This design was run with a modified .lib file in place of the original IHP SG13G2 PDK's. Gate delays, capacitances and power were changed (see the excerpt below), so these are not the results of the original IHP SG13G2. The PDK's .lef, .gds and wire RC files are unchanged.

[src/rtl/lif_tm_core.sv]
// Time-multiplexed leaky integrate-and-fire core.
// One shared datapath updates one neuron per enabled cycle, round robin.
module lif_tm_core #(
  parameter int N_NEURONS = 8,
  parameter int WIDTH     = 8,
  parameter int REF_W     = 3,
  parameter int IW        = $clog2(N_NEURONS)
) (
  input  logic                 clk,
  input  logic                 rst_n,
  input  logic                 en,
  input  logic                 cur_wr_en,
  input  logic [IW-1:0]        cur_wr_idx,
  input  logic [WIDTH-1:0]     cur_wr_data,
  input  logic [WIDTH-1:0]     threshold,
  input  logic [2:0]           leak_shift,
  input  logic [REF_W-1:0]     refrac,
  input  logic [IW-1:0]        mon_idx,
  output logic [WIDTH-1:0]     mon_state,
  output logic                 spike_valid,
  output logic [IW-1:0]        spike_idx,
  output logic [N_NEURONS-1:0] spike_vec,
  output logic                 sweep_done
);

  logic [WIDTH-1:0]     v_q   [N_NEURONS];
  logic [REF_W-1:0]     rf_q  [N_NEURONS];
  logic [WIDTH-1:0]     cur_q [N_NEURONS];
  logic [IW-1:0]        ptr;
  logic [N_NEURONS-1:0] acc_q;

  logic [WIDTH-1:0]     vk, ck, vl, sat, v_nx;
  logic [REF_W-1:0]     rk, r_nx;
  logic [WIDTH:0]       sum;
  logic                 refr, fire, last;
  logic [N_NEURONS-1:0] acc_nx;

  always_comb begin
    vk   = v_q[ptr];
    rk   = rf_q[ptr];
    ck   = cur_q[ptr];
    vl   = (leak_shift != 3'd0) ? vk - (vk >> leak_shift) : vk;
    sum  = {1'b0, vl} + {1'b0, ck};
    sat  = sum[WIDTH] ? {WIDTH{1'b1}} : sum[WIDTH-1:0];
    refr = (rk != '0);
    fire = !refr && (sat >= threshold);
    v_nx = (refr || fire) ? '0 : sat;
    r_nx = refr ? rk - 1'b1 : (fire ? refrac : '0);
    last = (ptr == IW'(N_NEURONS - 1));
    acc_nx      = acc_q;
    acc_nx[ptr] = acc_q[ptr] | fire;
  end

  // Current buffer is written independently of the scheduler.
  always_ff @(posedge clk or negedge rst_n) begin
    if (!rst_n) begin
      for (int i = 0; i < N_NEURONS; i++) cur_q[i] <= '0;
    end else if (cur_wr_en) begin
      cur_q[cur_wr_idx] <= cur_wr_data;
    end
  end

  always_ff @(posedge clk or negedge rst_n) begin
    if (!rst_n) begin
      for (int i = 0; i < N_NEURONS; i++) begin
        v_q[i]  <= '0;
        rf_q[i] <= '0;
      end
      ptr         <= '0;
      acc_q       <= '0;
      spike_valid <= 1'b0;
      spike_idx   <= '0;
      spike_vec   <= '0;
      sweep_done  <= 1'b0;
    end else begin
      spike_valid <= en && fire;
      sweep_done  <= en && last;
      if (en) begin
        v_q[ptr]  <= v_nx;
        rf_q[ptr] <= r_nx;
        spike_idx <= ptr;
        ptr       <= last ? '0 : ptr + 1'b1;
        if (last) begin
          spike_vec <= acc_nx;
          acc_q     <= '0;
        end else begin
          acc_q <= acc_nx;
        end
      end
    end
  end

  // Forward the fresh value so mon_state matches stored state after the edge.
  always_ff @(posedge clk or negedge rst_n) begin
    if (!rst_n) mon_state <= '0;
    else if (en && ptr == mon_idx) mon_state <= v_nx;
    else mon_state <= v_q[mon_idx];
  end

endmodule

[config.mk]
export PLATFORM = ihp-sg13g2
export DESIGN_NAME = lif_tm_core
export DESIGN_NICKNAME = d
export VERILOG_FILES = /design/src/rtl/lif_tm_core.sv
export SDC_FILE = /design/constraint.sdc
export NUM_CORES = 1
export LEC_CHECK = 0
export BUFFER_PORTS_ARGS = -buffer_cell sg13g2_buf_1
export CAP_MARGIN = 20
export CORE_MARGIN = 20
export CORE_UTILIZATION = 25
export DETAILED_ROUTE_END_ITERATION = 16
export GPL_TIMING_DRIVEN = 1
export LIB_FILES = /design/modified/sg13g2_stdcell_typ_1p20V_25C.lib
export PLACE_DENSITY = 0.5
export SETUP_SLACK_MARGIN = 0.1
export SLEW_MARGIN = 20
export SYNTH_ARGS = -nofsm -noshare
export SYNTH_HDL_FRONTEND = slang
export SYNTH_SLANG_ARGS = --single-unit
[constraint.sdc]
create_clock -name clk -period 6.6 [get_ports clk]
set_input_delay 0.99 -clock clk [delete_from_list [all_inputs] [get_ports clk]]
set_output_delay 0.99 -clock clk [all_outputs]
set_load 0.05 [all_outputs]
[ihp-sg13g2_excerpts/config.mk]
# Excerpt of ihp-sg13g2/config.mk
# The design's config.mk overrides what is set with ?=.
export DONT_USE_CELLS += \
sg13g2_lgcp_1 \
sg13g2_sighold \
sg13g2_slgcp_1 \
sg13g2_dfrbp_2
export MIN_ROUTING_LAYER    ?= Metal2
export MAX_ROUTING_LAYER    ?= Metal5
[ihp-sg13g2_excerpts/tech.lef]
# Excerpt of ihp-sg13g2/lef/sg13g2_tech.lef
LAYER Metal1
  TYPE ROUTING ;
  DIRECTION HORIZONTAL ;
  PITCH 0.42 ;
  WIDTH 0.16 ;
END Metal1
LAYER Metal2
  TYPE ROUTING ;
  DIRECTION VERTICAL ;
  PITCH 0.48 ;
  WIDTH 0.20 ;
END Metal2
LAYER Metal3
  TYPE ROUTING ;
  DIRECTION HORIZONTAL ;
  PITCH 0.42 ;
  WIDTH 0.20 ;
END Metal3
LAYER Metal4
  TYPE ROUTING ;
  DIRECTION VERTICAL ;
  PITCH 0.48 ;
  WIDTH 0.20 ;
END Metal4
LAYER Metal5
  TYPE ROUTING ;
  DIRECTION HORIZONTAL ;
  PITCH 0.42 ;
  WIDTH 0.20 ;
END Metal5
# Excerpt of ihp-sg13g2/lef/sg13g2_stdcell.lef
SITE CoreSite
  CLASS CORE ;
  SIZE 0.48 BY 3.78 ;
END CoreSite
[ihp-sg13g2_excerpts/setRC.tcl]
# Excerpt of ihp-sg13g2/setRC.tcl
# kohm/um and pF/um, for estimates until the routed wires are extracted.
set_layer_rc -layer Metal2 -resistance 2.53519E-03 -capacitance 1.69121E-04
set_layer_rc -layer Metal3 -resistance 1.54329E-03 -capacitance 1.82832E-04
set_layer_rc -layer Metal4 -resistance 6.31424E-04 -capacitance 1.66454E-04
set_layer_rc -layer Metal5 -resistance 6.84051E-04 -capacitance 8.57431E-05
set_wire_rc -signal -resistance 2.07259E-03 -capacitance 1.73072E-04
set_wire_rc -clock -resistance 2.48603E-03 -capacitance 1.44812E-04
[ihp-sg13g2_excerpts/modified/cells.lib]
/* Modified .lib (not the original IHP SG13G2 values) */
/* An excerpt, not the whole library; the values are the modified ones that the flow read. It holds,
   for a selection of cell families, the type with the most total area after synthesis (run 1). Some
   cells of the worst setup path after synthesis (run 1) are included. Some of that path's arcs have
   their delay table, with only the index points near the path's slews and loads. Of an arc's
   conditions, only those that set its delay on the path are kept. Further tables are examples, with
   their first few index points only. Everything else is left out. */
/* /design/modified/sg13g2_stdcell_typ_1p20V_25C.lib (modified) */
library (sg13g2_stdcell_typ_1p20V_25C) {
  delay_model : table_lookup;
  capacitive_load_unit (1,pf);
  leakage_power_unit : "1pW";
  time_unit : "1ns";
  voltage_unit : "1V";
  nom_voltage : 1.2;
  power_lut_template (POWER_7x7ds1) {
    variable_1 : input_transition_time;
    variable_2 : total_output_net_capacitance;
  }
  lu_table_template (TIMING_DELAY_7x7ds1) {
    variable_1 : input_net_transition;
    variable_2 : total_output_net_capacitance;
  }
  power_lut_template (passive_POWER_7x1ds1) {
    variable_1 : input_transition_time;
  }
  cell (sg13g2_a21o_1) {
    area : 12.7008;
    pin (X) {
      direction : "output";
      function : "((A1*A2)+B1)";
      timing () {
        related_pin : "A1";
        timing_sense : positive_unate;
        timing_type : combinational;
        when : "!B1";
        cell_rise (TIMING_DELAY_7x7ds1) {
          index_1 ("0.0186, 0.0966");
          index_2 ("0.001, 0.0234, 0.039");
          values ( \
            "0.109845, 0.205986, 0.265843", \
            "0.158634, 0.254944, 0.314773" \
          );
        }
      }
    }
    pin (A1) {
      direction : "input";
      capacitance : 0.00296216;
      rise_capacitance : 0.00295388;
      fall_capacitance : 0.00297046;
    }
    pin (A2) {
      direction : "input";
      capacitance : 0.00306;
      rise_capacitance : 0.00310802;
      fall_capacitance : 0.00301198;
    }
    pin (B1) {
      direction : "input";
      capacitance : 0.00286848;
      rise_capacitance : 0.0029386;
      fall_capacitance : 0.00279837;
    }
  }
  cell (sg13g2_a21oi_1) {
    area : 9.072;
    cell_leakage_power : 147.675;
    pin (Y) {
      direction : "output";
      function : "!((A1*A2)+B1)";
    }
    pin (A1) {
      direction : "input";
      capacitance : 0.00328517;
      rise_capacitance : 0.00325465;
      fall_capacitance : 0.00331569;
    }
    pin (A2) {
      direction : "input";
      capacitance : 0.00332394;
      rise_capacitance : 0.00337444;
      fall_capacitance : 0.00327344;
    }
    pin (B1) {
      direction : "input";
      capacitance : 0.00313734;
      rise_capacitance : 0.00321419;
      fall_capacitance : 0.00306049;
    }
  }
  cell (sg13g2_and2_1) {
    area : 9.072;
    cell_leakage_power : 103.208;
    pin (X) {
      direction : "output";
      function : "(A*B)";
    }
    pin (A) {
      direction : "input";
      capacitance : 0.00254256;
      rise_capacitance : 0.00254437;
      fall_capacitance : 0.00254074;
    }
    pin (B) {
      direction : "input";
      capacitance : 0.00253612;
      rise_capacitance : 0.0025895;
      fall_capacitance : 0.00248274;
    }
  }
  cell (sg13g2_and3_1) {
    area : 12.7008;
    pin (X) {
      direction : "output";
      function : "(A*B*C)";
      timing () {
        related_pin : "B";
        timing_sense : positive_unate;
        timing_type : combinational;
        cell_fall (TIMING_DELAY_7x7ds1) {
          index_1 ("0.0186, 0.0966");
          index_2 ("0.001, 0.0234, 0.039");
          values ( \
            "0.0945471, 0.177552, 0.228318", \
            "0.147597, 0.232111, 0.282921" \
          );
        }
      }
    }
    pin (A) {
      direction : "input";
      capacitance : 0.00253572;
      rise_capacitance : 0.0025286;
      fall_capacitance : 0.00254283;
    }
    pin (B) {
      direction : "input";
      capacitance : 0.00251441;
      rise_capacitance : 0.00255653;
      fall_capacitance : 0.00247229;
    }
    pin (C) {
      direction : "input";
      capacitance : 0.00252248;
      rise_capacitance : 0.00257661;
      fall_capacitance : 0.00246835;
    }
  }
  cell (sg13g2_buf_1) {
    area : 7.2576;
    cell_leakage_power : 72.8092;
    pin (X) {
      direction : "output";
      function : "A";
    }
    pin (A) {
      direction : "input";
      capacitance : 0.00169754;
      rise_capacitance : 0.00171955;
      fall_capacitance : 0.00167554;
    }
  }
  cell (sg13g2_buf_8) {
    area : 23.5872;
    pin (X) {
      direction : "output";
      function : "A";
      timing () {
        related_pin : "A";
        timing_sense : positive_unate;
        timing_type : combinational;
        cell_fall (TIMING_DELAY_7x7ds1) {
          index_1 ("0.0966, 0.174");
          index_2 ("0.001, 0.1872, 0.312");
          values ( \
            "0.140277, 0.233731, 0.283821", \
            "0.174912, 0.271396, 0.321506" \
          );
        }
      }
    }
    pin (A) {
      direction : "input";
      capacitance : 0.00642433;
      rise_capacitance : 0.00653164;
      fall_capacitance : 0.00631704;
    }
  }
  cell (sg13g2_dfrbpq_1) {
    area : 48.9888;
    cell_leakage_power : 515.621;
    pin (Q) {
      direction : "output";
      function : "IQ";
      timing () {
        related_pin : "CLK";
        timing_sense : non_unate;
        timing_type : rising_edge;
        cell_rise (TIMING_DELAY_7x7ds1) {
          index_1 ("0.0186, 0.0966");
          index_2 ("0.001, 0.0234, 0.039");
          values ( \
            "0.203206, 0.288023, 0.344334", \
            "0.252048, 0.337613, 0.394074" \
          );
        }
      }
    }
    pin (CLK) {
      direction : "input";
      capacitance : 0.00279738;
      rise_capacitance : 0.00299904;
      fall_capacitance : 0.0025621;
      internal_power () {
        rise_power (passive_POWER_7x1ds1) {
          index_1 ("0.0186, 0.0966, 0.174");
          values ( \
            "0.00718042, 0.00692933, 0.00694648" \
          );
        }
      }
    }
    pin (D) {
      direction : "input";
      capacitance : 0.00143382;
      rise_capacitance : 0.00142363;
      fall_capacitance : 0.00144402;
    }
    pin (RESET_B) {
      direction : "input";
      capacitance : 0.00513753;
      rise_capacitance : 0.00514756;
      fall_capacitance : 0.00512916;
    }
    ff (IQ,IQN) {
      clear : "RESET_B'";
      clocked_on : "CLK";
      next_state : "D";
    }
  }
  cell (sg13g2_inv_1) {
    area : 5.4432;
    cell_leakage_power : 40.9521;
    pin (Y) {
      direction : "output";
      function : "!(A)";
      timing () {
        related_pin : "A";
        timing_sense : negative_unate;
        timing_type : combinational;
        cell_fall (TIMING_DELAY_7x7ds1) {
          index_1 ("0.174, 0.3294, 0.6408");
          index_2 ("0.001, 0.0234");
          values ( \
            "0.0675451, 0.203539", \
            "0.0857173, 0.271806", \
            "0.110639, 0.372643" \
          );
        }
      }
    }
    pin (A) {
      direction : "input";
      capacitance : 0.00263805;
      rise_capacitance : 0.00268566;
      fall_capacitance : 0.00259045;
    }
  }
  cell (sg13g2_mux2_1) {
    area : 18.144;
    cell_leakage_power : 270.973;
    pin (X) {
      direction : "output";
      function : "(!S*A0)+(S*A1)";
      internal_power () {
        related_pin : "S";
        rise_power (POWER_7x7ds1) {
          index_1 ("0.0186, 0.0966");
          index_2 ("0.001, 0.0234");
          values ( \
            "0.00771525, 0.00803876", \
            "0.00763762, 0.00794472" \
          );
        }
      }
    }
    pin (A0) {
      direction : "input";
      capacitance : 0.00264152;
      rise_capacitance : 0.00268186;
      fall_capacitance : 0.00260118;
    }
    pin (A1) {
      direction : "input";
      capacitance : 0.00274038;
      rise_capacitance : 0.00278056;
      fall_capacitance : 0.0027002;
    }
    pin (S) {
      direction : "input";
      capacitance : 0.00479779;
      rise_capacitance : 0.00484176;
      fall_capacitance : 0.00475383;
    }
  }
  cell (sg13g2_mux2_2) {
    area : 19.9584;
    pin (X) {
      direction : "output";
      function : "(!S*A0)+(S*A1)";
      timing () {
        related_pin : "S";
        timing_sense : negative_unate;
        timing_type : combinational;
        when : "(A0 * !A1)";
        cell_fall (TIMING_DELAY_7x7ds1) {
          index_1 ("0.174, 0.3294");
          index_2 ("0.001, 0.0468");
          values ( \
            "0.369153, 0.504435", \
            "0.421858, 0.557063" \
          );
        }
      }
    }
    pin (A0) {
      direction : "input";
      capacitance : 0.00263348;
      rise_capacitance : 0.00267097;
      fall_capacitance : 0.00259597;
    }
    pin (A1) {
      direction : "input";
      capacitance : 0.00273151;
      rise_capacitance : 0.00276914;
      fall_capacitance : 0.00269388;
    }
    pin (S) {
      direction : "input";
      capacitance : 0.00479007;
      rise_capacitance : 0.00483417;
      fall_capacitance : 0.00474596;
    }
  }
  cell (sg13g2_nand2_1) {
    area : 7.2576;
    cell_leakage_power : 56.0595;
    pin (Y) {
      direction : "output";
      function : "!(A*B)";
      timing () {
        related_pin : "A";
        timing_sense : negative_unate;
        timing_type : combinational;
        cell_rise (TIMING_DELAY_7x7ds1) {
          index_1 ("0.0186, 0.0966, 0.174");
          index_2 ("0.001, 0.0234");
          values ( \
            "0.0272616, 0.104232", \
            "0.0524467, 0.155416", \
            "0.0650152, 0.19597" \
          );
        }
      }
    }
    pin (A) {
      direction : "input";
      capacitance : 0.00245304;
      rise_capacitance : 0.00248849;
      fall_capacitance : 0.00241759;
    }
    pin (B) {
      direction : "input";
      capacitance : 0.0025314;
      rise_capacitance : 0.00263163;
      fall_capacitance : 0.00243117;
    }
  }
  cell (sg13g2_nor2_1) {
    area : 7.2576;
    cell_leakage_power : 50.5833;
    pin (Y) {
      direction : "output";
      function : "!(A+B)";
      internal_power () {
        related_pin : "B";
        rise_power (POWER_7x7ds1) {
          index_1 ("0.0186, 0.0966, 0.174");
          index_2 ("0.001, 0.0234, 0.039");
          values ( \
            "0.00173909, 0.00206437, 0.00206633", \
            "0.00167415, 0.00186717, 0.00189482", \
            "0.00179412, 0.00184995, 0.00186477" \
          );
        }
      }
    }
    pin (A) {
      direction : "input";
      capacitance : 0.00261498;
      rise_capacitance : 0.00259047;
      fall_capacitance : 0.00263949;
    }
    pin (B) {
      direction : "input";
      capacitance : 0.00251039;
      rise_capacitance : 0.00257378;
      fall_capacitance : 0.00244699;
    }
  }
  cell (sg13g2_nor3_1) {
    area : 9.072;
    pin (Y) {
      direction : "output";
      function : "!(A+B+C)";
      timing () {
        related_pin : "A";
        timing_sense : negative_unate;
        timing_type : combinational;
        cell_rise (TIMING_DELAY_7x7ds1) {
          index_1 ("0.0186, 0.0966");
          index_2 ("0.001, 0.0234, 0.039");
          values ( \
            "0.134342, 0.482303, 0.721248", \
            "0.179095, 0.530222, 0.769916" \
          );
        }
      }
    }
    pin (A) {
      direction : "input";
      capacitance : 0.00258944;
      rise_capacitance : 0.00255431;
      fall_capacitance : 0.00262457;
    }
    pin (B) {
      direction : "input";
      capacitance : 0.00259914;
      rise_capacitance : 0.00259088;
      fall_capacitance : 0.00260742;
    }
    pin (C) {
      direction : "input";
      capacitance : 0.00249293;
      rise_capacitance : 0.00255951;
      fall_capacitance : 0.00242635;
    }
  }
  cell (sg13g2_o21ai_1) {
    area : 9.072;
    cell_leakage_power : 103.845;
    pin (Y) {
      direction : "output";
      function : "!((A1+A2)*B1)";
      timing () {
        related_pin : "A2";
        timing_sense : negative_unate;
        timing_type : combinational;
        cell_fall (TIMING_DELAY_7x7ds1) {
          index_1 ("0.174, 0.3294");
          index_2 ("0.001, 0.0234, 0.039");
          values ( \
            "0.109143, 0.286595, 0.385337", \
            "0.130938, 0.354103, 0.464734" \
          );
        }
      }
    }
    pin (A1) {
      direction : "input";
      capacitance : 0.0032704;
      rise_capacitance : 0.00336025;
      fall_capacitance : 0.00318055;
    }
    pin (A2) {
      direction : "input";
      capacitance : 0.00324038;
      rise_capacitance : 0.00342171;
      fall_capacitance : 0.00305905;
    }
    pin (B1) {
      direction : "input";
      capacitance : 0.00311334;
      rise_capacitance : 0.00320063;
      fall_capacitance : 0.00302605;
    }
  }
  cell (sg13g2_or2_1) {
    area : 9.072;
    cell_leakage_power : 85.0223;
    pin (X) {
      direction : "output";
      function : "(A+B)";
      timing () {
        related_pin : "B";
        timing_sense : positive_unate;
        timing_type : combinational;
        cell_fall (TIMING_DELAY_7x7ds1) {
          index_1 ("0.0186, 0.0966");
          index_2 ("0.001, 0.0234, 0.039");
          values ( \
            "0.112681, 0.197541, 0.244513", \
            "0.15455, 0.240544, 0.287941" \
          );
        }
      }
    }
    pin (A) {
      direction : "input";
      capacitance : 0.00214781;
      rise_capacitance : 0.00213959;
      fall_capacitance : 0.00215603;
    }
    pin (B) {
      direction : "input";
      capacitance : 0.00199849;
      rise_capacitance : 0.0020436;
      fall_capacitance : 0.00195338;
    }
  }
  cell (sg13g2_xnor2_1) {
    area : 14.5152;
    cell_leakage_power : 218.139;
    pin (Y) {
      direction : "output";
      function : "!(A^B)";
      timing () {
        related_pin : "A";
        timing_sense : non_unate;
        timing_type : combinational;
        cell_rise (TIMING_DELAY_7x7ds1) {
          index_1 ("0.0186, 0.0966");
          index_2 ("0.001, 0.0234");
          values ( \
            "0.0679951, 0.233019", \
            "0.102422, 0.273229" \
          );
        }
      }
    }
    pin (A) {
      direction : "input";
      capacitance : 0.00460987;
      rise_capacitance : 0.00463708;
      fall_capacitance : 0.00458265;
    }
    pin (B) {
      direction : "input";
      capacitance : 0.00417241;
      rise_capacitance : 0.00418988;
      fall_capacitance : 0.00415495;
    }
  }
}
# results with the modified .lib
* Use of the excerpt's cells after synthesis (run 1) *
cells by type
  cell              count  total area (sq um)
  dfrbpq_1          184    9,013.9
  mux2_1            220    3,991.7
  nor2_1            72     522.5
  o21ai_1           49     444.5
  buf_1             61     442.7
  nand2_1           52     377.4
  a21oi_1           41     372.0
  a21o_1            20     254.0
  buf_8             10     235.9
  and2_1            23     208.7
  xnor2_1           12     174.2
  inv_1             30     163.3
  or2_1             14     127.0
  nor3_1            13     117.9
  and3_1            8      101.6
  mux2_2            1      20.0
  other types (24)  203    3,165.0
  total             1,013  19,732.2

* Slew, load and delay along the worst setup path after synthesis (run 1) *
OpenSTA, ideal clock, no wires.

start of the path
  kind = input to register
  input arrival = 0.9900 ns

arcs
  cell      timing arc  transitions   slew at the input (ns)  fanout  output load (pF)  arc delay (ns)
  buf_2     A to X      rise to rise  0.0000                  9       0.0242            0.1156
  nor2b_1   B_N to Y    rise to rise  0.0835                  4       0.0115            0.2824
  inv_1     A to Y      rise to fall  0.1966                  2       0.0051            0.0962
  nor3_1    A to Y      fall to rise  0.0699                  1       0.0034            0.2007
  a221oi_1  B2 to Y     rise to fall  0.1646                  1       0.0019            0.1396
  buf_2     A to X      fall to fall  0.0933                  6       0.0200            0.1706
  a21o_1    A1 to X     fall to fall  0.0632                  1       0.0027            0.1548
  buf_4     A to X      fall to fall  0.0384                  6       0.0167            0.1160
  a22oi_1   B2 to Y     fall to rise  0.0398                  1       0.0065            0.1220
  buf_8     A to X      rise to rise  0.1498                  6       0.0178            0.1643
  a21o_1    A1 to X     rise to rise  0.0402                  2       0.0082            0.1543
  mux2_1    S to X      rise to fall  0.0715                  3       0.0074            0.3097
  and3_1    B to X      fall to fall  0.0843                  1       0.0065            0.1600
  a21oi_2   A2 to Y     fall to rise  0.0510                  3       0.0129            0.1334
  a22oi_1   A2 to Y     rise to fall  0.1167                  1       0.0063            0.1481
  buf_8     A to X      fall to fall  0.1035                  5       0.0190            0.1524
  o21ai_1   A1 to Y     fall to rise  0.0360                  2       0.0081            0.1785
  mux2_2    S to X      rise to fall  0.1856                  3       0.0071            0.3910
  or2_1     B to X      fall to fall  0.0743                  2       0.0065            0.1636
  a221oi_1  B2 to Y     fall to rise  0.0510                  2       0.0056            0.2189
  o21ai_1   A2 to Y     rise to fall  0.1914                  1       0.0027            0.1251
  buf_4     A to X      fall to fall  0.0701                  7       0.0190            0.1396
  o21ai_1   A2 to Y     fall to rise  0.0435                  1       0.0065            0.1557
  buf_8     A to X      rise to rise  0.1497                  8       0.0222            0.1667
  mux2_1    A0 to X     rise to rise  0.0430                  1       0.0014            0.1548

end of the path
  data arrival time = 5.3042 ns
  data required time = 6.4380 ns
  slack = 1.1338 ns

# results with the modified .lib
==> results of run 1 <==
cell families (layout without fill, tap and decap cells):
logic type,Yosys count,in the layout,share of synthesized area (%)
XOR/XNOR,14,14,1.03
multiplexers,250,250,25.9
AND/OR/NAND/NOR,271,271,12.1
AO/OA/AOI/OAI,170,170,9.26
flip-flops,184,184,45.7
buffers and inverters,124,281,5.96
sequential cells by signal (all words and copies together), names as in the netlist:
register and flops:
spike_vec 8, acc_q 8, v_q 64, cur_q 64, spike_idx 3, mon_state 8
spike_valid 1, rf_q 24, ptr 3, sweep_done 1
power breakdown:
group | total [uW] | internal [uW] | switching, uW
Clock | 939 | 558 | 377
Combinational | 2200 | 797 | 1400
Sequential | 1420 | 1290 | 131
cell usage in the layout (no fill, tap or decap), types with 30 or more instances in the layout:
cell type  Yosys  layout
a21oi_1       41      41
dfrbpq_1     184     184
buf_16         2      49
nor2_1        72      68
nand2_1       52      52
o21ai_1       49      49
a22oi_1       31      31
buf_1         61     185
inv_1         30      30
mux2_1       220     220
routing by layer:
layer / routed length, um / part of all wire (%) / vias to the layer above / track usage [%]
Metal1: - / - / 4126 / -
Metal5: 0 / 0 / - / 0
Metal4: 563 / 1.3 / 0 / 0
Metal2: 22100 / 51 / 3835 / 12.8
Metal3: 21100 / 48 / 114 / 9.63
through the flow:
stage / hold WS [ns] / util (%) / cells
global placement: 0.366 / 25.9 / 1103
floorplan: 0.347 / - / 1013
detailed placement: 0.369 / 25.9 / 1103
global route: 0.388 / 29.1 / 1170
CTS: 0.380 / 29.0 / 1160
finish: 0.375 / 29.1 / 1170
area by class of cell:
| cell class | count | area (um2) |
|---|---|---|
| multi-input cells | 705 | 9580 |
| repair buffers | 193 | 1420 |
| inverters | 31 | 171 |
| clock buffers | 57 | 2340 |
| fillers | 5043 | 54800 |
| flip-flops and latches | 184 | 9010 |
path summary, 6_finish.rpt:
path                       slack [ns]                endpoint                  from
max                              0.48  mon_state[2]$_DFF_PN0_    ptr[2]$_DFFE_PN0P_
min                              0.38    acc_q[7]$_DFFE_PN0P_  acc_q[7]$_DFFE_PN0P_
max reg2reg                      0.48  mon_state[2]$_DFF_PN0_    ptr[2]$_DFFE_PN0P_
min reg2reg                      0.38    acc_q[7]$_DFFE_PN0P_  acc_q[7]$_DFFE_PN0P_
max in group asynchronous        3.86     v_q[36]$_DFFE_PN0P_                 rst_n
min in group asynchronous        1.04   cur_q[26]$_DFFE_PN0P_                 rst_n
what timing repair did:
action,in CTS,in global routing
endpoints found under the setup margin,0,96
gates resized for setup,0,9
setup buffers,0,10
==> impl_metrics.json, run 1 <==
{
  "slowest_delay_ns": 0.54,
  "fin_setup_tns_ns": 0,
  "synth_area_leaders": "dfrbpq_1 46%, mux2_1 20%, mux4_1 5.6%",
  "final_net_count": 1196,
  "vias": 8075,
  "drt-initial-drc-count": 383,
  "dp_hpwl_um": 33400,
  "wl_per_cell_um": 37.4,
  "vdd_drop_max_uv": 5780,
  "avgSynthCellArea_um2": 19.5,
  "port_buffers": 52,
  "numCtsBuffers": 49,
  "setup_ws_ns": 0.475,
  "first_global_vias": 8724,
  "period_minus_slack_ns": 6.12,
  "path_cells": "buf_1, mux2_1, mux4_1, nor2_1, a221oi_1, buf_2, a21o_1, a21o_1, a221oi_1, buf_1, o21ai_1, mux2_1, nand3_1, nand3_1, a21o_1, or3_1, o21ai_1, a221oi_1, or3_2, nor2_2, buf_1, mux2_1",
  "path_clk_slew_ns": 0.03,
  "drt-total-wl_um": 43700,
  "syn_nets": 1045,
  "cellLeakagePower_uw": 4.33,
  "maxCapViolCount": 0,
  "cts-root-buf": "buf_16",
  "yosys.cell_count.top_type": "mux2_1",
  "power_density_mw_per_mm2": 202,
  "clockBufferDepth": 3,
  "hold_class": "reg2reg",
  "cp_max_fo": 7,
  "rsz0062_at_grt": "true",
  "slowest_stage": "mux4_1",
  "core_mm2": 0.0774,
  "initial_core_util_pct": 25.5,
  "drcViolationCount": 0,
  "grt_pass1_wl_um": 64600,
  "fin_crit_sh_pct": 92.8,
  "ctsHoldBuffers": 0,
  "endpoint_kind": "flip-flop",
  "crit_buf_inv": 4,
  "rows": 73,
  "synth_top_cell_by_area": "dfrbpq_1",
  "cp_top_family": "compound AO/OA/AOI/OAI gates",
  "firstDrtPassIters": 4,
  "drive_gt1_share_pct": 7.78,
  "crit_cells": 22,
  "slew_violations": 0,
  "netlist.area_leader.share_pct": 45.7,
  "required_ns": 6.83,
  "fmax_mhz": 163,
  "grt_util_all_layers_pct": 5.52,
  "rr_worst_depth": 22,
  "final_area_mm2": 0.0225,
  "start_kind": "flip-flop",
  "area_growth_pct": 14.1,
  "relSlewSlack_pct": 54.5,
  "die_x_um": 321,
  "yosys-top-cells-count": "220 x mux2_1, 184 x dfrbpq_1, 72 x nor2_1",
  "synth_seq_area_share_pct": 45.7,
  "outcome": "complete, but fails checks",
  "violations": "max-fanout violations",
  "yosysUniqueCellTypes": 40,
  "syn_area_mm2": 0.0197,
  "synth_flop_cell": "dfrbpq_1",
  "antenna_left": 0,
  "whs_path_depth": 1,
  "place_area_mm2": 0.0201,
  "diodes": 0,
  "ys_warn_count": 1,
  "clock_latency_ns": 0.40,
  "tritoncts": "done",
  "total_power_uw": 4550,
  "htreeDepth": 5,
  "grt_max_degree": 17,
  "overflow": 0,
  "worst_pin_slew_ns": 1.14,
  "worstPathArrival_ns": 6.36,
  "tapCellCount": 0,
  "dp_slack_ns": 0.189,
  "final_hold_viol_count": 0,
  "clock_sinks": 184,
  "fin_skew_ns": 0.00701,
  "pin_count": 53,
  "path_class": "reg2reg",
  "setup_viol": 0,
  "die_h_um": 321,
  "ys_ff_latch": 184,
  "antenna_found_initial": 0,
  "viasPerCell": 6.90,
  "die_area_mm2": 0.103,
  "drv_fanout": 1,
  "finalWeightedCongestion": 0.482,
  "syn_inst": 1013
}
(Power assumes the default switching activity.)
==> inputs of run 2 (changes only) <==
- ABC_CLOCK_PERIOD_IN_PS: not set -> 6600
- CORE_UTILIZATION: 25 -> 40
- PLACE_DENSITY: 0.5 -> 0.68
# results with the modified .lib
==> impl_metrics.json, run 2 (synthesis gave the netlist of run 1 again) <==
{
  "cp_max_fo": 8,
  "core_mm2": 0.0486,
  "dp_hpwl_um": 29700,
  "final_area_mm2": 0.0217,
  "worst_hold_path.endpoint": "acc_q[7]$_DFFE_PN0P_",
  "relSlewSlack_pct": 49.9,
  "final_common_cell": "mux2_1",
  "cts-root-buf": "buf_8",
  "fin_util_pct": 44.6,
  "r2r_end": "v_q[1]$_DFFE_PN0P_",
  "min-delay-start": "acc_q[7]$_DFFE_PN0P_",
  "grt_util_all_layers_pct": 7.53,
  "crit_buf_inv": 6,
  "antenna_left": 0,
  "worstReg2RegStart": "ptr[2]$_DFFE_PN0P_",
  "overflow": 0,
  "hold_class": "reg2reg",
  "fin_setup_tns_ns": 0,
  "power_density_mw_per_mm2": 198,
  "die_h_um": 262,
  "start_kind": "flip-flop",
  "path_class": "reg2reg",
  "rsz0062_at_grt": "false",
  "die_area_mm2": 0.0687,
  "dp_slack_ns": 0.0901,
  "antenna_found_initial": 0,
  "port_buffers": 52,
  "area_growth_pct": 9.76,
  "pin_count": 53,
  "slowest_stage": "mux4_1",
  "clock_sinks": 184,
  "grt_pass1_wl_um": 60200,
  "period_minus_slack_ns": 6.08,
  "reg_top3": "cur_q: 64 flops, v_q: 64 flops, rf_q: 24 flops",
  "slowest_delay_ns": 0.49,
  "htreeDepth": 5,
  "clockBufferDepth": 3,
  "clock_latency_ns": 0.50,
  "required_ns": 6.92,
  "total_power_uw": 4280,
  "final_net_count": 1176,
  "numCtsBuffers": 49,
  "vias": 8054,
  "slew_violations": 0,
  "drcViolationCount": 0,
  "final_cell_mix": "220 x mux2_1, 184 x dfrbpq_1, 156 x buf_1, 69 x nor2_1, 52 x nand2_1",
  "outcome": "complete, but fails checks",
  "tritoncts": "done",
  "final_hold_viol_count": 0,
  "fin_skew_ns": 0.00931,
  "wl_per_cell_um": 34.2,
  "place_area_mm2": 0.0199,
  "finalWeightedCongestion": 0.497,
  "whs_path_depth": 1,
  "vdd_drop_max_uv": 2320,
  "rows": 58,
  "firstDrtPassIters": 5,
  "grt_max_degree": 17,
  "tapCellCount": 0,
  "drive_gt1_share_pct": 8.52,
  "viasPerCell": 7.00,
  "fmax_mhz": 165,
  "diodes": 0,
  "path_cells": "buf_2, buf_1, mux2_1, mux4_1, buf_1, mux2_1, nor2_1, o21ai_1, nand4_1, buf_1, a21o_1, mux2_1, and3_1, a21oi_2, a22oi_1, buf_1, a21o_1, or3_1, o21ai_1, a221oi_1, or3_2, a21oi_2, buf_1, mux2_1",
  "maxCapViolCount": 0,
  "rrSetupSlack_ns": 0.52,
  "cp_top_family": "multiplexers",
  "worst_pin_slew_ns": 1.26,
  "first_global_vias": 8369,
  "die_x_um": 262,
  "initial_core_util_pct": 40.6,
  "drv_fanout": 1,
  "worstPathArrival_ns": 6.40,
  "violations": "max-fanout violations",
  "fin_crit_sh_pct": 92.1,
  "drt-initial-drc-count": 416,
  "setup_viol": 0,
  "cpMostUsedCell": "buf_1",
  "setup_ws_ns": 0.523,
  "endpoint_kind": "flip-flop",
  "drt-total-wl_um": 39300,
  "rr_worst_depth": 24,
  "path_clk_slew_ns": 0.04,
  "cellLeakagePower_uw": 2.18
}
-- run 2: cell types whose count changed in the layout (fill, tap and decap cells not counted), sizes merged --
cell  before  now
buf      250  230
-- run 2: metal layers --
metal	vias up	wire (um)	global-route usage (%)
Metal1	4076	-	-
Metal2	3785	19900	17.8
Metal3	193	18400	12.7
Metal4	0	1010	0.0504
Metal5	-	0	0
-- run 2: stage by stage --
stage,cells,hold slack (ns)
global placement,1075,0.366
CTS,1137,0.385
global route,1150,0.410
detailed placement,1075,0.369
finish,1150,0.382
floorplan,1013,0.347
-- run 2: worst max-delay path by stage --
| stage | startpoint | endpoint | slack (ns) | cells after the start |
|---|---|---|---|---|
| final | ptr[2]$_DFFE_PN0P_ | v_q[1]$_DFFE_PN0P_ | 0.52 | 24 |
| after global routing | ptr[2]$_DFFE_PN0P_ | v_q[1]$_DFFE_PN0P_ | 0.09 | 24 |
| after CTS | ptr[2]$_DFFE_PN0P_ | v_q[30]$_DFFE_PN0P_ | 0.14 | 21 |
| after detailed placement | ptr[1]$_DFFE_PN0P_ | rf_q[7]$_DFFE_PN0P_ | 0.09 | 20 |
| after global placement | ptr[1]$_DFFE_PN0P_ | mon_state[2]$_DFF_PN0_ | 0.15 | 21 |
| after floorplan | leak_shift[0] | rf_q[10]$_DFFE_PN0P_ | 1.13 | 25 |
-- run 2: report_power, final --
| group | total (uW) | switching (uW) | internal (uW) |
|---|---|---|---|
| logic | 2150 | 1360 | 790 |
| registers | 1420 | 137 | 1280 |
| clock network | 708 | 325 | 381 |
-- run 2: cell type report --
| cell class | instances | area [um2] |
|---|---|---|
| clock buffers | 57 | 1620 |
| fillers | 2784 | 27000 |
| inverters | 31 | 176 |
| multi-input cells | 705 | 9560 |
| flip-flops and latches | 184 | 9010 |
| repair buffers | 173 | 1290 |
-- run 2: repair_timing --
action	4_1_cts	5_1_grt
setup endpoints to repair	24	105
gates resized for setup	1	14
setup buffers	5	13
hold buffers	0	0
pin swaps	3	7
-- run 2: worst register-to-register path: stages (launching register included) --
cell	delay (ns)
dfrbpq_1	0.30
buf_2	0.25
buf_1	0.21
mux2_1	0.35
mux4_1	0.49
buf_1	0.16
mux2_1	0.20
nor2_1	0.17
o21ai_1	0.16
nand4_1	0.14
buf_1	0.20
a21o_1	0.21
mux2_1	0.35
and3_1	0.18
a21oi_2	0.15
a22oi_1	0.25
buf_1	0.18
a21o_1	0.17
or3_1	0.21
o21ai_1	0.23
a221oi_1	0.19
or3_2	0.40
a21oi_2	0.20
buf_1	0.29
mux2_1	0.26
==> inputs of run 3 (changes only) <==
- CORE_ASPECT_RATIO: not set -> 0.7
# results with the modified .lib
==> impl_metrics.json, run 3 (synthesis gave the netlist of run 1 again) <==
{
  "outcome": "complete, but fails checks",
  "violations": "max-fanout violations",
  "final_common_cell": "mux2_1",
  "fin_util_pct": 45.4,
  "clkPwrFrac_pct": 16.3,
  "cellLeakagePower_uw": 2.12,
  "vdd_drop_max_uv": 4310,
  "wl_per_cell_um": 34.4,
  "grt_pass1_wl_um": 61700,
  "start_kind": "flip-flop",
  "vias": 8201,
  "period_minus_slack_ns": 6.20,
  "antenna_left": 0,
  "drt-total-wl_um": 40500,
  "tritoncts": "done",
  "port_buffers": 52,
  "setup_viol": 0,
  "r2r_end": "rf_q[4]$_DFFE_PN0P_",
  "initial_core_util_pct": 41.0,
  "grt_util_all_layers_pct": 7.62,
  "area_growth_pct": 10.7,
  "fillers": 2740,
  "final_net_count": 1203,
  "antenna_found_initial": 0,
  "firstDrtPassIters": 4,
  "slew_violations": 0,
  "pin_count": 53,
  "overflow": 0,
  "seq_power_share_pct": 32.8,
  "viasPerCell": 6.97,
  "die_x_um": 305,
  "core_mm2": 0.0481,
  "cp-endpoint": "rf_q[4]$_DFFE_PN0P_",
  "numCtsBuffers": 49,
  "rsz0062_at_grt": "false",
  "drt-initial-drc-count": 339,
  "required_ns": 6.92,
  "final_cell_mix": "220 x mux2_1, 184 x dfrbpq_1, 182 x buf_1, 70 x nor2_1, 52 x nand2_1",
  "worstPathArrival_ns": 6.52,
  "cts-root-buf": "buf_8",
  "drive_gt1_share_pct": 8.24,
  "fin_setup_tns_ns": 0,
  "switching_share_pct": 43.0,
  "fin_crit_sh_pct": 93.9,
  "die_area_mm2": 0.0690,
  "fmax_mhz": 161,
  "diodes": 0,
  "grt_max_degree": 17,
  "cp_max_fo": 8,
  "rr_worst_depth": 24,
  "drcViolationCount": 0,
  "power_density_mw_per_mm2": 198,
  "clock_sinks": 184,
  "htreeDepth": 5,
  "worstReg2RegStart": "ptr[2]$_DFFE_PN0P_",
  "p_sw_uw": 1860,
  "rrSetupSlack_ns": 0.40,
  "crit_start": "ptr[2]$_DFFE_PN0P_",
  "tapCellCount": 0,
  "endpoint_kind": "flip-flop",
  "clockBufferDepth": 3,
  "final_hold_viol_count": 0,
  "maxCapViolCount": 0,
  "drv_fanout": 1,
  "fin_skew_ns": 0.00894,
  "path_clk_slew_ns": 0.04,
  "place_area_mm2": 0.0200,
  "combinationalPowerShare_pct": 50.8,
  "worst_pin_slew_ns": 1.13,
  "path_class": "reg2reg",
  "die_h_um": 226,
  "relSlewSlack_pct": 55.0,
  "internal_power_uw": 2460,
  "finalWeightedCongestion": 0.499,
  "final_area_mm2": 0.0218,
  "rows": 48,
  "reg_top3": "cur_q: 64 flops, v_q: 64 flops, rf_q: 24 flops",
  "clock_latency_ns": 0.50,
  "first_global_vias": 8755,
  "dp_hpwl_um": 30800,
  "hold_class": "reg2reg"
}
==> run 3: worst min path at each step <==
| stage | startpoint | end | slack [ns] | cells after the start |
|---|---|---|---|---|
| 2_1_floorplan | acc_q[7]$_DFFE_PN0P_ | acc_q[7]$_DFFE_PN0P_ | 0.35 | 1 |
| 3_3_place_gp | acc_q[7]$_DFFE_PN0P_ | acc_q[7]$_DFFE_PN0P_ | 0.37 | 1 |
| 3_5_place_dp | acc_q[7]$_DFFE_PN0P_ | acc_q[7]$_DFFE_PN0P_ | 0.37 | 1 |
| 4_1_cts | acc_q[7]$_DFFE_PN0P_ | acc_q[7]$_DFFE_PN0P_ | 0.38 | 1 |
| 5_1_grt | acc_q[7]$_DFFE_PN0P_ | acc_q[7]$_DFFE_PN0P_ | 0.41 | 1 |
| 6_report | acc_q[7]$_DFFE_PN0P_ | acc_q[7]$_DFFE_PN0P_ | 0.38 | 1 |
==> run 3: area by class of cell <==
cell class	instances	area, um2	share of cell area, %
multi-input combinational	705	9560	43.8
timing repair buffer	200	1480	6.79
sequential	184	9010	41.3
inverter	31	171	0.781
clock buffer	57	1620	7.42
==> run 3: timing repair <==
action / in CTS / in global routing
resized for setup: 0 / 12
hold buffers: 0 / 0
setup buffers: 0 / 21
endpoints found under the setup margin: 0 / 100
==> run 3: per-layer routing <==
metal	GRT usage, %	up-vias	wire length (um)
Metal3	14.8	176	21200
Metal4	0	4	806
Metal5	0	-	131
Metal2	15.7	3879	18400
Metal1	-	4142	-
==> run 3: power groups by stage <==
stage                     Combinational (uW)  Sequential (uW)  Clock [uW]
after floorplan                         1570             1450           0
after CTS                               2150             1420         710
after global placement                  2110             1420           0
after detailed placement                2140             1430           0
after global routing                    2410             1440         753
final                                   2200             1420         708
==> run 3: critical path: stages, from the launching register on <==
cell and delay (ns):
dfrbpq_1 0.33, buf_2 0.28, buf_1 0.23, mux2_1 0.34, mux4_1 0.47, a21o_1 0.22
a221oi_1 0.14, buf_2 0.21, buf_1 0.16, or2_1 0.17, o21ai_1 0.20, a21o_1 0.22
a22oi_1 0.18, o21ai_1 0.25, a21oi_2 0.20, a22oi_1 0.17, o21ai_1 0.25, mux2_2 0.43
or2_1 0.18, a221oi_1 0.28, o21ai_1 0.21, buf_2 0.25, o21ai_1 0.15, buf_1 0.26
mux2_1 0.25
==> run 3: per-stage QoR <==
stage / std cells / hold slack, ns / total power (uW) / setup slack, ns
after floorplan: 1013 / 0.347 / 3030 / 1.13
after detailed placement: 1099 / 0.367 / 3560 / 0.158
after CTS: 1156 / 0.383 / 4280 / 0.128
after global routing: 1177 / 0.413 / 4610 / 0.0397
final: 1177 / 0.383 / 4330 / 0.404
after global placement: 1099 / 0.367 / 3540 / 0.379
